===== config.mk =====
export PLATFORM = ihp-sg13g2
export DESIGN_NAME = selftest_seq_flat
export DESIGN_NICKNAME = d
export VERILOG_FILES = /design/src/rtl/selftest_pkg.sv /design/src/rtl/selftest_seq_if.sv /design/src/rtl/selftest_cmp.sv /design/src/rtl/selftest_seq.sv /design/src/flat_wrapper.sv
export SDC_FILE = /design/constraint.sdc
export NUM_CORES = 1
export LEC_CHECK = 0
export ABC_AREA = 1
export BUFFER_PORTS_ARGS = -buffer_cell sg13g2_buf_2
export CELL_PAD_IN_SITES_DETAIL_PLACEMENT = 1
export CELL_PAD_IN_SITES_GLOBAL_PLACEMENT = 1
export CORE_AREA = 18 18 606 609
export DETAILED_ROUTE_END_ITERATION = 10
export DIE_AREA = 0 0 624 627
export HOLD_SLACK_MARGIN = 0.1
export PLACE_DENSITY_LB_ADDON = 0.2
export SETUP_SLACK_MARGIN = 0.15
export SLEW_MARGIN = 25
export SYNTH_ARGS = -nofsm -noshare
export SYNTH_HDL_FRONTEND = slang
export SYNTH_SLANG_ARGS = --single-unit

===== constraint.sdc =====
create_clock -name clk -period 1.4 [get_ports clk]
set_clock_uncertainty 0.15 [all_clocks]
set_input_delay 0.14 -clock clk [delete_from_list [all_inputs] [get_ports clk]]
set_output_delay 0.14 -clock clk [all_outputs]
set_load 0.03 [all_outputs]

===== src/rtl/selftest_pkg.sv =====
// Shared state encoding and counter helper for the self-test sequencer.
// Used by selftest_seq and selftest_cmp.
package selftest_pkg;

  typedef enum logic [2:0] {
    ST_IDLE    = 3'd0,
    ST_ISSUE   = 3'd1,
    ST_WAIT    = 3'd2,
    ST_CHECK   = 3'd3,
    ST_RELEASE = 3'd4
  } state_t;

  // Saturating +1 for a counter of width cw (cw <= 64).
  function automatic logic [63:0] sat_inc(
    input logic [63:0] v,
    input int unsigned cw
  );
    logic [63:0] top;
    top = (cw >= 64) ? '1 : ((64'd1 << cw) - 64'd1);
    return (v >= top) ? top : v + 64'd1;
  endfunction

endpackage


===== src/rtl/selftest_seq_if.sv =====
// Request/result four-phase handshake between the sequencer and one core.
// master = sequencer side, slave = arithmetic core side.
interface selftest_seq_if #(
  parameter int DW = 896
) ();
  logic          req_valid;
  logic          req_ready;
  logic          req_busy;
  logic          res_valid;
  logic          res_ready;
  logic [DW-1:0] res_in;

  modport master (
    output req_valid, res_ready,
    input  req_ready, req_busy, res_valid, res_in
  );

  modport slave (
    input  req_valid, res_ready,
    output req_ready, req_busy, res_valid, res_in
  );
endinterface


===== src/rtl/selftest_cmp.sv =====
// NRES x W-bit equality reducer; REG=1 adds one output register for timing.
// Inputs are stable across WAIT->CHECK, so the registered form stays correct.
module selftest_cmp
  import selftest_pkg::*;
#(
  parameter int W    = 448,
  parameter int NRES = 2,
  parameter bit REG  = 1'b0
) (
  input  logic              clk,
  input  logic              rst,
  input  logic [NRES*W-1:0] a,
  input  logic [NRES*W-1:0] b,
  output logic              eq
);

  logic [NRES-1:0] word_eq;

  always_comb begin
    word_eq = '0;
    for (int i = 0; i < NRES; i++)
      word_eq[i] = (a[i*W +: W] == b[i*W +: W]);
  end

  if (REG) begin : g_reg
    always_ff @(posedge clk) begin
      if (rst) eq <= 1'b0;
      else     eq <= &word_eq;
    end
  end else begin : g_comb
    logic unused_clk;
    assign unused_clk = clk ^ rst;
    assign eq = &word_eq;
  end

endmodule


===== src/rtl/selftest_seq.sv =====
// Self-test sequencer: walks NVEC vectors through one core, counts pass/fail.
// Optional watchdog: define SELFTEST_WATCHDOG_EN.
module selftest_seq
  import selftest_pkg::*;
#(
  parameter int W       = 448,
  parameter int NRES    = 2,
  parameter int NVEC    = 4,
  parameter int CW      = 8,
  parameter bit LOOP    = 1'b0,
  parameter int TMO     = 24,
  parameter bit CMP_REG = 1'b0,
  localparam int VW = (NVEC > 1) ? $clog2(NVEC) : 1
) (
  input  logic              clk,
  input  logic              rst,
  input  logic              start,
  output logic [VW-1:0]     vec_idx,
  input  logic [NRES*W-1:0] exp_in,
  selftest_seq_if.master    core,
  output logic [CW-1:0]     pass_count,
  output logic [CW-1:0]     fail_count,
  output logic              busy,
  output logic              done,
  output logic              timeout
);

  localparam logic [VW-1:0] LAST = VW'(NVEC - 1);

  state_t state;
  logic   eq;
  logic   last;
  logic   adv;
  logic   wd_hit;
  logic   unused_busy;

  assign unused_busy = core.req_busy;
  assign last = (vec_idx == LAST);

  selftest_cmp #(
    .W    (W),
    .NRES (NRES),
    .REG  (CMP_REG)
  ) u_cmp (
    .clk (clk),
    .rst (rst),
    .a   (core.res_in),
    .b   (exp_in),
    .eq  (eq)
  );

`ifdef SELFTEST_WATCHDOG_EN
  // Fires on the cycle the counter would reach all-ones.
  localparam logic [TMO-1:0] WD_LAST = {{(TMO-1){1'b1}}, 1'b0};
  logic [TMO-1:0] wd;
  assign wd_hit = (state == ST_ISSUE || state == ST_WAIT)
                  && (wd == WD_LAST);
`else
  assign wd_hit = 1'b0;
`endif

  assign adv = (state == ST_RELEASE && !core.res_valid) || wd_hit;

  always_ff @(posedge clk) begin
    if (rst) begin
      state          <= ST_IDLE;
      vec_idx        <= '0;
      core.req_valid <= 1'b0;
      core.res_ready <= 1'b0;
      pass_count     <= '0;
      fail_count     <= '0;
      busy           <= 1'b0;
      done           <= 1'b0;
      timeout        <= 1'b0;
`ifdef SELFTEST_WATCHDOG_EN
      wd             <= '0;
`endif
    end else begin
      unique case (state)
        ST_IDLE: begin
          if (start) begin
            pass_count     <= '0;
            fail_count     <= '0;
            done           <= 1'b0;
            timeout        <= 1'b0;
            vec_idx        <= '0;
            busy           <= 1'b1;
            core.req_valid <= 1'b1;
            state          <= ST_ISSUE;
          end
        end
        ST_ISSUE: begin
          if (!core.req_valid) begin
            core.req_valid <= 1'b1;
          end else if (core.req_ready) begin
            core.req_valid <= 1'b0;
            state          <= ST_WAIT;
          end
        end
        ST_WAIT: begin
          if (core.res_valid) state <= ST_CHECK;
        end
        ST_CHECK: begin
          if (eq)
            pass_count <= CW'(sat_inc(64'(pass_count), CW));
          else
            fail_count <= CW'(sat_inc(64'(fail_count), CW));
          core.res_ready <= 1'b1;
          state          <= ST_RELEASE;
        end
        ST_RELEASE: ;
        default: state <= ST_IDLE;
      endcase

`ifdef SELFTEST_WATCHDOG_EN
      if (state == ST_ISSUE || state == ST_WAIT) wd <= wd + 1'b1;
      if (state == ST_IDLE) wd <= '0;
      if (wd_hit) begin
        timeout        <= 1'b1;
        fail_count     <= CW'(sat_inc(64'(fail_count), CW));
        core.res_ready <= 1'b0;
      end
`endif

      // After a timeout the request line gets one low cycle before reissue.
      if (adv) begin
        core.res_ready <= 1'b0;
        if (last && !LOOP) begin
          state          <= ST_IDLE;
          busy           <= 1'b0;
          done           <= 1'b1;
          vec_idx        <= '0;
          core.req_valid <= 1'b0;
        end else begin
          state          <= ST_ISSUE;
          vec_idx        <= last ? '0 : vec_idx + VW'(1);
          core.req_valid <= !wd_hit;
`ifdef SELFTEST_WATCHDOG_EN
          wd             <= '0;
`endif
        end
      end
    end
  end

endmodule


===== src/flat_wrapper.sv =====
// flat-port wrapper written by rule: the top's interface ports become plain ports
module selftest_seq_flat import selftest_pkg::*;
#(
  parameter int W       = 448,
  parameter int NRES    = 2,
  parameter int NVEC    = 4,
  parameter int CW      = 8,
  parameter bit LOOP    = 1'b0,
  parameter int TMO     = 24,
  parameter bit CMP_REG = 1'b0,
  localparam int VW = (NVEC > 1) ? $clog2(NVEC) : 1
)
  (clk, rst, start, vec_idx, exp_in, pass_count, fail_count, busy, done, timeout, core_req_valid, core_res_ready, core_req_ready, core_req_busy, core_res_valid, core_res_in);
  selftest_seq_if #(.DW((2 * W))) core_i ();
  input  logic clk;
  input  logic rst;
  input  logic start;
  output logic [VW-1:0] vec_idx;
  input  logic [NRES*W-1:0] exp_in;
  output logic [CW-1:0] pass_count;
  output logic [CW-1:0] fail_count;
  output logic busy;
  output logic done;
  output logic timeout;
  output wire logic [$bits(core_i.req_valid)-1:0] core_req_valid;
  output wire logic [$bits(core_i.res_ready)-1:0] core_res_ready;
  input wire logic [$bits(core_i.req_ready)-1:0] core_req_ready;
  input wire logic [$bits(core_i.req_busy)-1:0] core_req_busy;
  input wire logic [$bits(core_i.res_valid)-1:0] core_res_valid;
  input wire logic [$bits(core_i.res_in)-1:0] core_res_in;
  assign core_req_valid = core_i.req_valid;
  assign core_res_ready = core_i.res_ready;
  assign core_i.req_ready = core_req_ready;
  assign core_i.req_busy = core_req_busy;
  assign core_i.res_valid = core_res_valid;
  assign core_i.res_in = core_res_in;
  selftest_seq #(.W(W), .NRES(NRES), .NVEC(NVEC), .CW(CW), .LOOP(LOOP), .TMO(TMO), .CMP_REG(CMP_REG)) u_core (.clk(clk), .rst(rst), .start(start), .vec_idx(vec_idx), .exp_in(exp_in), .core(core_i), .pass_count(pass_count), .fail_count(fail_count), .busy(busy), .done(done), .timeout(timeout));
endmodule

==> reports/qor.txt, run 1 <==
Status: complete, but fails checks
Failing checks: setup timing
Num CTS Buffers: 5
Row count: 156
RSZ-0062 raised after global routing: true
Rel. slew slack: 84.18%
Hpwl dp: 311.2 mm
Worst-skew pair later-pin latency: 0.14 ns
Crit path max fanout: 8
Commonest cells post-synth: 566 x nand2_1, 318 x nor2_2, 306 x nor2_1, 289 x inv_2, 260 x o21ai_1
Layout Area Growth over Synthesis: 68.65%
Synth unique cells: 28
# H-tree levels: 2
Max clock buf depth: 2
Final cell count without fillers: 5084
Leak: 18340 nW
Design Power: 8.584 mW
Pre-Repair DR Iteration Count: 5
Worst setup margin: -0.7593 ns
Wirelength per Cell: 62.88 um
Final period util: 154.2%
Layout net count: 6861
Yosys top cell by area: nand2_1
Final hold slack: 0.1456 ns
Grt ovf: 0
Max Cap Viol: 0
Die span in x: 624 um
Syn Inst Count: 2951
Post-route DRC: 0
TritonCTS clock tree: built
Setup CP Type: in2reg
Worst setup SP type: input port
Final Slew Violations: 0
Part of the Yosys area used for sequential elements: 4.229%
Multi-input combinational cell area: 24100 um2
Routability cong.: 0.6887
First-pass GRT wire length: 381.2 mm
Root buf cell: buf_16
Port Buffer Count: 1818
Initial Utilization: 8.359%
N_taps: 0
Dpl cell area: 48240 um2
Warnings, synthesis: 1
Final setup viols: 16
DR vias/cell: 5.301
Via Count: 26950
Worst Hold Class: in2reg
Design Area, Final: 48840 um2
Pins over their fanout limit: 0
Top-Level Pins: 1821
Max Clk Rate: 463.1 MHz
CTS Sinks: 25
Mapped Avg Cell Area: 9.813 um2
Share of the synthesized area in the top cell type: 14.19%
Worst slew pin tran: 0.3966 ns
Final antenna-violating net count: 0
Crit path time final: 2.159 ns
CTS clk-pin slew, worst paths: 0.03 ns
Maximum vdd drop: 8.658 mV
Routed WL: 319.7 mm
Synth Cell Area: 28960 um2
Crit path DAT: 2.04 ns
Most common flop cell mapped by yosys: dfrbpq_1
Fillcell total: 27840
Placed cells: 5046
Core area: 346400 um2
Largest net degree at the start of global routing: 9
Storage cell area: 1227 um2
Vias in the first global route: 28250
Die Span Y: 627 um
DRT iter0 DRCs: 1918
Antenna violations before repair: 131
Die area: 391200 um2
Crit end category: register
Final Hold Viols: 0
Pwr/cell area: 175.8 nW/um2
Tot GR Track Use: 10.04%
Fin Setup TNS: -11.98 ns
Synth top area cells: nand2_1 14%, nor2_2 12%, xnor2_1 12%
Crit path required time: 1.28 ns
Count leader, synth: nand2_1
Layout cell share with drive strength beyond 1: 56.10%
Seq cells post-synth: 25
-- flip-flops by register name, summed over array words and instances, names as in the netlist --
register	flops
u_core.pass_count	8
u_core.fail_count	8
u_core.done	1
u_core.busy	1
u_core.core.req_valid	1
u_core.vec_idx	2
u_core.core.res_ready	1
u_core.state	3
-- cell usage in the layout, fill, tap and decap left out, drive strengths merged --
| cell | instances |
|---|---|
| a22oi | 55 |
| o21ai | 260 |
| xnor2 | 238 |
| nor2b | 35 |
| buf | 2095 |
| dlygate4sd3 | 2 |
| a221oi | 1 |
| antennanp | 20 |
| tielo | 1 |
| nor2 | 624 |
| tiehi | 25 |
| nor3 | 12 |
| nand2 | 767 |
| a21oi | 70 |
| inv | 525 |
| nand3 | 33 |
| dfrbpq | 25 |
| nand2b | 68 |
| nand4 | 2 |
| xor2 | 226 |
-- per-stage QoR --
| stage | utilization (%) | setup WS [ns] |
|---|---|---|
| after CTS | 14.03 | -0.9224 |
| after floorplan | - | -0.02693 |
| after global routing | 14.09 | -1.051 |
| final | 14.10 | -0.7593 |
| after global placement | 13.92 | -1.130 |
| after detailed placement | 13.92 | -1.150 |
-- cell type report --
class                      count  area share (%)
antenna                       20          0.2229
inverter                     522           7.337
multi-input combinational   2391           49.35
timing repair buffer        2092           39.69
clock buffer                   5          0.4644
tie                           26          0.3863
sequential                    25           2.511
clock inverter                 3         0.03343
-- critical path, cell delays in order --
cell and delay [ns]:
buf_2 0.06, xnor2_1 0.19, nand2_1 0.25, nor2_2 0.10, nand2_2 0.05, nor2_2 0.07
buf_8 0.08, nand2_2 0.04, nor2_2 0.08, buf_8 0.10, nand2_2 0.04, nor3_2 0.20
buf_8 0.13, nand3_1 0.09, buf_4 0.12, nand2_2 0.13, nand2_2 0.07, nor2b_2 0.09
-- timing repair --
action	4_1_cts	5_1_grt
resized for setup	7	15
setup endpoints to repair	17	21
setup buffers	2	6
hold buffers	2	0
pin swaps	7	7
hold endpoints to repair	7	0
-- where the power goes --
| group | internal [mW] | switching (mW) |
|---|---|---|
| Clock | 0.528 | 0.260 |
| Sequential | 1.23 | 0.102 |
| Combinational | 3.13 | 3.32 |
-- routing by layer --
| metal | track usage [%] | vias to the layer above | wire, um |
|---|---|---|---|
| Metal1 | - | 13070 | - |
| Metal5 | 0.06443 | - | 744 |
| Metal2 | 25.25 | 13000 | 175000 |
| Metal4 | 0.3326 | 94 | 8616 |
| Metal3 | 15.41 | 783 | 135300 |
-- final timing paths --
| path | from | to | slack (ns) | depth (start not counted) |
|---|---|---|---|---|
| worst max-delay path | core_res_in[31] | u_core.pass_count[7] | -0.76 | 18 |
| worst min-delay path | core_req_ready | u_core.state[0] | 0.15 | 4 |
| worst max register to register | u_core.pass_count[1] | u_core.pass_count[0] | 0 | 11 |
| worst min register to register | u_core.done | u_core.done | 0.15 | 2 |
-- cell families (layout without fill, tap and decap cells) --
logic type / after synthesis / after routing / synth area share [%]
flops: 25 / 25 / 4.229
buf+inv: 533 / 2622 / 12.98
compound gates: 386 / 386 / 13.16
simple gates: 1541 / 1541 / 46.32
other cells: 2 / 46 / 0.05013
xor+xnor: 464 / 464 / 23.26
Note: power is estimated with default switching activity, not from simulation.
==> inputs of run 2 (changes only) <==
--- a/config.mk
+++ b/config.mk
@@ -5,17 +5,18 @@
 export SDC_FILE = /design/constraint.sdc
 export NUM_CORES = 1
 export LEC_CHECK = 0
-export ABC_AREA = 1
+export ABC_AREA = 0
 export BUFFER_PORTS_ARGS = -buffer_cell sg13g2_buf_2
 export CELL_PAD_IN_SITES_DETAIL_PLACEMENT = 1
 export CELL_PAD_IN_SITES_GLOBAL_PLACEMENT = 1
-export CORE_AREA = 18 18 606 609
+export CORE_AREA = 18 18 605 608
 export DETAILED_ROUTE_END_ITERATION = 10
-export DIE_AREA = 0 0 624 627
+export DIE_AREA = 0 0 623 626
 export HOLD_SLACK_MARGIN = 0.1
 export PLACE_DENSITY_LB_ADDON = 0.2
 export SETUP_SLACK_MARGIN = 0.15
 export SLEW_MARGIN = 25
 export SYNTH_ARGS = -nofsm -noshare
 export SYNTH_HDL_FRONTEND = slang
+export SYNTH_HIERARCHICAL = 1
 export SYNTH_SLANG_ARGS = --single-unit
==> reports/qor.txt, run 2 <==
Maximum vdd drop: 4.245 mV (was 8.658 mV)
Max clock buf depth: 2 (unchanged)
Row count: 155 (was 156)
Xor/xnor share of the synthesized area: 55.46% (was 23.26%)
TritonCTS clock tree: built (unchanged)
CTS clk-pin slew, worst paths: 0.02 ns (was 0.03 ns)
Most common flop cell mapped by yosys: dfrbpq_1 (unchanged)
Crit path DAT: 2.70 ns (was 2.04 ns)
WL Metal4: 6.372 mm (was 8.616 mm)
Count leader, synth: xnor2_1 (was nand2_1)
Core area: 343700 um2 (was 346400 um2)
Regs by FF count: u_core/fail_count: 8 flops, u_core/pass_count: 8 flops, u_core/state: 3 flops (was u_core.fail_count: 8 flops, u_core.pass_count: 8 flops, u_core.state: 3 flops)
Yosys top cell by area: xnor2_1 (was nand2_1)
Die Span Y: 626 um (was 627 um)
DR vias/cell: 5.593 (was 5.301)
Commonest cells post-synth: 470 x xnor2_1, 292 x xor2_1, 177 x nand4_1, 130 x inv_1, 129 x nor4_1 (was 566 x nand2_1, 318 x nor2_2, 306 x nor2_1, 289 x inv_2, 260 x o21ai_1)
Share of the synthesized area in the top cell type: 34.21% (was 14.19%)
Worst r2r path cells: 5 (was 11)
Layout cell share with drive strength beyond 1: 53.74% (was 56.10%)
CTS Sinks: 25 (unchanged)
Antenna violations before repair: 196 (was 131)
Fin Setup TNS: -21.35 ns (was -11.98 ns)
Num CTS Buffers: 5 (unchanged)
Max Cap Viol: 0 (unchanged)
CP Capture Point: u_core/pass_count[6] (was u_core.pass_count[7])
Wirelength per Cell: 87.46 um (was 62.88 um)
Setup CP Type: in2reg (unchanged)
# H-tree levels: 2 (unchanged)
Max Clk Rate: 353.2 MHz (was 463.1 MHz)
Most frequent cells in the layout: 1909 x buf_2, 470 x xnor2_1, 292 x xor2_1, 177 x nand4_1, 151 x buf_1 (was 1832 x buf_2, 540 x nand2_1, 323 x nor2_2, 301 x nor2_1, 289 x inv_2)
Rel. slew slack: 83.84% (was 84.18%)
Final period util: 202.3% (was 154.2%)
Die span in x: 623 um (was 624 um)
RSZ-0062 raised after global routing: true (unchanged)
Die area: 390000 um2 (was 391200 um2)
DRT iter0 DRCs: 1452 (was 1918)
Complex-gate fraction of the synthesized area: 5.812% (was 13.16%)
Layout net count: 5543 (was 6861)
R2R Setup Slk: 0.16 ns (was 0 ns)
Final Slew Violations: 0 (unchanged)
Crit path required time: 1.27 ns (was 1.28 ns)
Metal3 wire len: 145.0 mm (was 135.3 mm)
Design Power: 6.170 mW (was 8.584 mW)
Crit path launch: exp_in[636] (was core_res_in[31])
Post-synthesis simple-gate area fraction: 28.30% (was 46.32%)
Final setup viols: 16 (unchanged)
Port Buffer Count: 1818 (unchanged)
Post-route DRC: 0 (unchanged)
Placed cells: 3730 (was 5046)
Synth unique cells: 31 (was 28)
Crit path max fanout: 5 (was 8)
Pins over their fanout limit: 0 (unchanged)
Final antenna-violating net count: 0 (unchanged)
Root buf cell: buf_16 (unchanged)
Worst setup margin: -1.432 ns (was -0.7593 ns)
Reg2Reg Capture Point: u_core/fail_count[6] (was u_core.pass_count[0])
Status: complete, but fails checks (unchanged)
Layout Area Growth over Synthesis: 102.3% (was 68.65%)
R2r startpoint: u_core/state[0] (was u_core.pass_count[1])
Synth Cell Area: 19950 um2 (was 28960 um2)
Grt ovf: 0 (unchanged)
Pwr/cell area: 152.9 nW/um2 (was 175.8 nW/um2)
Via Count: 21130 (was 26950)
Vias in the first global route: 22760 (was 28250)
Warnings, synthesis: 5 (was 1)
Tot GR Track Use: 10.40% (was 10.04%)
Crit path time final: 2.832 ns (was 2.159 ns)
Top-Level Pins: 1821 (unchanged)
Routed WL: 330.3 mm (was 319.7 mm)
Initial Utilization: 5.804% (was 8.359%)
Fillcell total: 27170 (was 27840)
Commonest non-fill, non-tap cell in the layout: buf_2 (unchanged)
Seq cells post-synth: 25 (unchanged)
Leak: 18820 nW (was 18340 nW)
Worst slew pin tran: 0.4051 ns (was 0.3966 ns)
Pre-Repair DR Iteration Count: 5 (unchanged)
Hpwl dp: 322.8 mm (was 311.2 mm)
Synth top area cells: xnor2_1 34%, xor2_1 21%, nand4_1 9.7% (was nand2_1 14%, nor2_2 12%, xnor2_1 12%)
Final Hold Viols: 0 (unchanged)
First-pass GRT wire length: 378.6 mm (was 381.2 mm)
Worst Hold Class: in2reg (unchanged)
Syn Inst Count: 1582 (was 2951)
Worst-skew pair later-pin latency: 0.14 ns (about the same)
Largest family of logic cells by synthesized area: XOR/XNOR gates (was simple AND/OR/NAND/NOR gates)
Routability cong.: 0.6700 (was 0.6887)
Final cell count without fillers: 3777 (was 5084)
Failing checks: setup timing (unchanged)
N_taps: 0 (unchanged)
Part of the Yosys area used for sequential elements: 6.141% (was 4.229%)
Mux cell area share after synthesis: 0.3639% (was 0%)
DRT Metal2 WL: 177.1 mm (was 175.0 mm)
Crit end category: register (unchanged)
Largest net degree at the start of global routing: 9 (unchanged)
Mapped Avg Cell Area: 12.61 um2 (was 9.813 um2)
Worst setup SP type: input port (unchanged)
run 2: cell types whose count changed in the layout (fill, tap and decap cells not counted), moves of 65 or more:
cell     before   now
buf_2      1832  1909
inv_1       196   131
inv_2       289     1
nand2_1     540    12
nand2_2     227     0
nand4_1       2   177
nor2_1      301    12
nor2_2      323     1
nor2b_1      26    99
nor4_1        0   128
o21ai_1     260    34
xnor2_1     238   470
xor2_1      226   292
run 2: cells by family after synthesis:
logic type / count (synthesis)
compound gates: 113
xor+xnor: 762
buf+inv: 135
flops: 25
mux: 4
other cells: 2
simple gates: 541
run 2: per-layer routing:
layer / GRT usage [%] / vias up / part of all wire (%)
Metal1: - / 9838 / -
Metal5: 0.2985 / - / 0.56
Metal4: 0.5404 / 210 / 1.9
Metal3: 16.55 / 772 / 44
Metal2: 25.01 / 10310 / 54
run 2: critical path, cell delays in order:
cell     delay (ns)
buf_2          0.09
xor2_1         0.10
nor4_1         0.36
nand4_1        0.35
nor3_1         0.20
nand4_1        0.21
buf_4          0.14
nor4_1         0.18
buf_2          0.14
and4_2         0.18
buf_8          0.10
inv_8          0.03
nor4_2         0.12
buf_2          0.13
and4_1         0.18
nor3_2         0.03
run 2: worst min-delay path by stage:
| stage | from | slack [ns] | to | depth (start not counted) |
|---|---|---|---|---|
| 2_1_floorplan | core_res_valid | 0.11 | u_core/state[2] | 2 |
| 3_3_place_gp | u_core/done | 0.15 | u_core/done | 2 |
| 3_5_place_dp | u_core/fail_count[3] | 0.15 | u_core/fail_count[3] | 2 |
| 4_1_cts | core_req_ready | 0.14 | u_core/state[1] | 4 |
| 5_1_grt | u_core/fail_count[3] | 0.17 | u_core/fail_count[3] | 2 |
| 6_report | core_req_ready | 0.14 | u_core/state[1] | 4 |
run 2: cell type report:
type / instances / area (um2) / area share, %
clock inverters: 3 / 16.33 / 0.04046
tie cells: 26 / 188.7 / 0.4675
repair buffers: 2137 / 19840 / 49.15
inverters: 130 / 722.1 / 1.789
diodes: 31 / 168.7 / 0.4181
clock buffers: 5 / 226.8 / 0.5619
multi-input cells: 1420 / 17970 / 44.53
flip-flops and latches: 25 / 1225 / 3.035
run 2: per-stage QoR:
step / instance area, um2 / hold WS, ns / utilization [%] / worst slack (ns)
final: 40360 / 0.1419 / 11.74 / -1.432
after global routing: 40340 / 0.1703 / 11.74 / -1.754
after CTS: 40130 / 0.1363 / 11.68 / -1.619
after detailed placement: 39710 / 0.1538 / 11.55 / -2.218
after global placement: 39710 / 0.1462 / 11.55 / -2.210
after floorplan: 20130 / 0.1084 / - / -0.5277
run 2: power by group:
| group | switching, mW | internal (mW) |
|---|---|---|
| logic | 1.92 | 2.45 |
| registers | 0.00666 | 0.981 |
| clock network | 0.258 | 0.528 |
run 2: what timing repair did:
item,4_1_cts,5_1_grt
setup buffers,4,2
hold buffers,2,0
endpoints found under the setup margin,16,20
pin swaps,10,14
gates resized for setup,10,7
hold endpoints to repair,2,0
==> inputs of run 3 (changes only) <==
--- a/config.mk
+++ b/config.mk
@@ -9,14 +9,13 @@
 export BUFFER_PORTS_ARGS = -buffer_cell sg13g2_buf_2
 export CELL_PAD_IN_SITES_DETAIL_PLACEMENT = 1
 export CELL_PAD_IN_SITES_GLOBAL_PLACEMENT = 1
-export CORE_AREA = 18 18 605 608
+export CORE_AREA = 18 18 607 610
 export DETAILED_ROUTE_END_ITERATION = 10
-export DIE_AREA = 0 0 623 626
+export DIE_AREA = 0 0 625 628
 export HOLD_SLACK_MARGIN = 0.1
-export PLACE_DENSITY_LB_ADDON = 0.2
+export PLACE_DENSITY = 0.33
 export SETUP_SLACK_MARGIN = 0.15
 export SLEW_MARGIN = 25
 export SYNTH_ARGS = -nofsm -noshare
 export SYNTH_HDL_FRONTEND = slang
-export SYNTH_HIERARCHICAL = 1
 export SYNTH_SLANG_ARGS = --single-unit
==> reports/qor.txt, run 3 <==
Max Clk Rate: 333.3 MHz (was 353.2 MHz)
Post-route DRC: 0 (unchanged)
Max incr delay on CP: 0.43 ns (was 0.36 ns)
Status: complete, but fails checks (unchanged)
Synth top area cells: xor2_1 32%, xnor2_1 12%, nor2b_1 11% (was xnor2_1 34%, xor2_1 21%, nand4_1 9.7%)
Root buf cell: buf_16 (unchanged)
Pwr/cell area: 154.3 nW/um2 (was 152.9 nW/um2)
WP buf/inv: 6 (unchanged)
Largest net degree at the start of global routing: 9 (unchanged)
Crit path DAT: 2.85 ns (was 2.70 ns)
Worst slew pin tran: 0.6149 ns (was 0.4051 ns)
Mapped Avg Cell Area: 11.87 um2 (was 12.61 um2)
Pre-Repair DR Iteration Count: 5 (unchanged)
Sw frac: 37.72% (was 35.47%)
Dpl cell area: 41970 um2 (was 39710 um2)
WL Metal4: 5.716 mm (was 6.372 mm)
Commonest non-fill, non-tap cell in the layout: buf_2 (unchanged)
Setup CP Type: in2reg (unchanged)
Final core utilization: 12.28% (was 11.74%)
N_taps: 0 (unchanged)
CTS Sinks: 25 (unchanged)
DRT Metal2 WL: 186.8 mm (was 177.1 mm)
Count leader, synth: xor2_1 (was xnor2_1)
Rel. slew slack: 75.48% (was 83.84%)
Metal3 wire len: 174.5 mm (was 145.0 mm)
Grt ovf: 0 (unchanged)
Commonest cells post-synth: 470 x xor2_1, 267 x nor2b_1, 218 x inv_1, 185 x nor4_1, 171 x xnor2_1 (was 470 x xnor2_1, 292 x xor2_1, 177 x nand4_1, 130 x inv_1, 129 x nor4_1)
Hold wc startpoint: u_core.busy (was core_req_ready)
CP most frequent cell: nor4_2 (was buf_2)
Top-Level Pins: 1821 (unchanged)
# H-tree levels: 2 (unchanged)
DR vias/cell: 5.732 (was 5.593)
Top cell family by delay on the critical path: simple AND/OR/NAND/NOR gates (unchanged)
Synth unique cells: 36 (was 31)
Synth Cell Area: 21150 um2 (was 19950 um2)
Routability cong.: 0.6923 (was 0.6700)
Layout Area Growth over Synthesis: 101.5% (was 102.3%)
Regs by FF count: u_core.fail_count: 8 flops, u_core.pass_count: 8 flops, u_core.state: 3 flops (was u_core/fail_count: 8 flops, u_core/pass_count: 8 flops, u_core/state: 3 flops)
Tot GR Track Use: 11.60% (was 10.40%)
CP max stage cell: nor4_2 (was nor4_1)
Final antenna-violating net count: 0 (unchanged)
Final period util: 214.3% (was 202.3%)
Seq cells post-synth: 25 (unchanged)
Layout net count: 5855 (was 5543)
Port Buffer Count: 1818 (unchanged)
Failing checks: setup timing (unchanged)
Sequential share of power: 15.0% (was 16.0%)
Layout cell share with drive strength beyond 1: 50.59% (was 53.74%)
Worst Hold Class: reg2reg (was in2reg)
Core area: 347000 um2 (was 343700 um2)
Design Area, Final: 42610 um2 (was 40360 um2)
Die span in x: 625 um (was 623 um)
Share of the synthesized area in the top cell type: 32.26% (was 34.21%)
Routed WL: 369.4 mm (was 330.3 mm)
Crit path max fanout: 8 (was 5)
Max clock buf depth: 2 (unchanged)
Antenna violations before repair: 268 (was 196)
DRT iter0 DRCs: 1883 (was 1452)
Yosys top cell by area: xor2_1 (was xnor2_1)
Gate power share: 72.9% (was 71.0%)
Crit path launch: exp_in[878] (was exp_in[636])
Fillcell total: 27620 (was 27170)
Row count: 156 (was 155)
Initial Utilization: 6.095% (was 5.804%)
First-pass GRT wire length: 424.3 mm (was 378.6 mm)
Leak: 18850 nW (was 18820 nW)
Max Used Layer: Metal5 (unchanged)
Die Span Y: 628 um (was 626 um)
Most frequent cells in the layout: 1896 x buf_2, 470 x xor2_1, 273 x buf_1, 265 x nor2b_1, 221 x inv_1 (was 1909 x buf_2, 470 x xnor2_1, 292 x xor2_1, 177 x nand4_1, 151 x buf_1)
Placed cells: 4046 (was 3730)
Crit path required time: 1.25 ns (was 1.27 ns)
Worst-skew pair later-pin latency: 0.14 ns (about the same)
Part of the Yosys area used for sequential elements: 5.791% (was 6.141%)
Final Hold Viols: 0 (unchanged)
Final cell count without fillers: 4092 (was 3777)
Wirelength per Cell: 90.28 um (was 87.46 um)
Final Slew Violations: 0 (unchanged)
Power Internal: 4.076 mW (was 3.962 mW)
Warnings, synthesis: 1 (was 5)
Worst setup margin: -1.600 ns (was -1.432 ns)
TritonCTS clock tree: built (unchanged)
Crit path time final: 3.000 ns (was 2.832 ns)
Worst setup SP type: input port (unchanged)
Hpwl dp: 360.9 mm (was 322.8 mm)
Maximum vdd drop: 3.892 mV (was 4.245 mV)
Clk pwr share: 12.1% (was 13.0%)
RSZ-0062 raised after global routing: true (unchanged)
Final hold slack: 0.1382 ns (was 0.1419 ns)
Die area: 392500 um2 (was 390000 um2)
Syn Inst Count: 1782 (was 1582)
Final setup viols: 16 (unchanged)
Vias in the first global route: 24740 (was 22760)
Num CTS Buffers: 5 (unchanged)
Pins over their fanout limit: 0 (unchanged)
CTS clk-pin slew, worst paths: 0.02 ns (about the same)
Max Cap Viol: 0 (unchanged)
Switch Pwr: 2.480 mW (was 2.189 mW)
Design Power: 6.575 mW (was 6.170 mW)
Most common flop cell mapped by yosys: dfrbpq_1 (unchanged)
Via Count: 23460 (was 21130)
Crit end category: register (unchanged)
Crit-path cells: buf_2, buf_1, nor2b_2, nor4_2, buf_2, nand4_1, nor4_2, nand4_1, buf_4, nor4_2, buf_8, and3_2, buf_8, o21ai_1, a221oi_1 (was buf_2, xor2_1, nor4_1, nand4_1, nor3_1, nand4_1, buf_4, nor4_1, buf_2, and4_2, buf_8, inv_8, nor4_2, buf_2, and4_1, nor3_2)
R2r startpoint: u_core.pass_count[2] (was u_core/state[0])
## run 3: cell types whose count changed after synthesis, sizes merged, moves of 35 or more
cell / change
nand4: -48
inv: +88
nor2b: +168
xor2: +178
xnor2: -299
a22oi: +35
nor4: +71
## run 3: cell type report
| cell class | count | area, um2 | area share [%] |
|---|---|---|---|
| multi-input combinational | 1512 | 18570 | 43.58 |
| timing repair buffer | 2269 | 21010 | 49.30 |
| tie | 26 | 188.7 | 0.4428 |
| clock inverter | 3 | 16.33 | 0.03832 |
| clock buffer | 5 | 226.8 | 0.5322 |
| antenna | 34 | 185.1 | 0.4343 |
| inverter | 218 | 1187 | 2.785 |
| sequential | 25 | 1230 | 2.887 |
## run 3: worst reg2reg max path, stage by stage (launching register included)
cell and delay [ns]:
dfrbpq_1 0.18, and3_1 0.14, and3_1 0.14, nand4_1 0.15
buf_1 0.16, a21oi_1 0.13, and3_1 0.15, a21o_1 0.10
## run 3: cell families (layout without fill, tap and decap cells)
family                 after synthesis  after routing  synth area share [%]
AO/OA/AOI/OAI                      152            152                 7.868
XOR/XNOR                           641            641                 43.99
buffers and inverters              243           2495                 6.966
flip-flops                          25             25                 5.791
multiplexers                         1              1               0.09437
other                                2             60               0.06863
AND/OR/NAND/NOR                    718            718                 35.22
## run 3: worst paths after layout
check | end | slack [ns] | cells past startpoint
worst max-delay path | u_core.pass_count[1] | -1.60 | 15
worst min-delay path | u_core.busy | 0.14 | 2
worst max register to register | u_core.pass_count[4] | -0.01 | 7
worst min register to register | u_core.busy | 0.14 | 2
## run 3: through the flow
| step | setup WS (ns) | setup TNS [ns] |
|---|---|---|
| 5_1_grt | -1.807 | -28.27 |
| 6_report | -1.600 | -25.08 |
| 2_1_floorplan | -0.3624 | -4.469 |
| 4_1_cts | -1.679 | -26.41 |
| 3_3_place_gp | -2.054 | -31.77 |
| 3_5_place_dp | -2.028 | -31.68 |
## run 3: what timing repair did
action / 4_1_cts / 5_1_grt
pin swaps: 18 / 13
endpoints found under the setup margin: 19 / 19
setup buffers: 0 / 2
hold buffers: 2 / 0
resized for setup: 14 / 8
hold endpoints to repair: 5 / 0
## run 3: power by group through the flow
stage / logic, mW / clock network (mW) / registers [mW]
6_report: 4.79 / 0.796 / 0.986
5_1_grt: 5.19 / 0.826 / 0.986
4_1_cts: 4.84 / 0.799 / 0.986
3_5_place_dp: 4.81 / 0 / 0.993
3_3_place_gp: 4.76 / 0 / 0.993
2_1_floorplan: 1.40 / 0 / 0.996
## run 3: routing by layer
| layer | vias up | track usage, % |
|---|---|---|
| Metal5 | - | 0.3243 |
| Metal4 | 334 | 0.3169 |
| Metal3 | 884 | 19.86 |
| Metal2 | 11550 | 26.38 |
| Metal1 | 10690 | - |
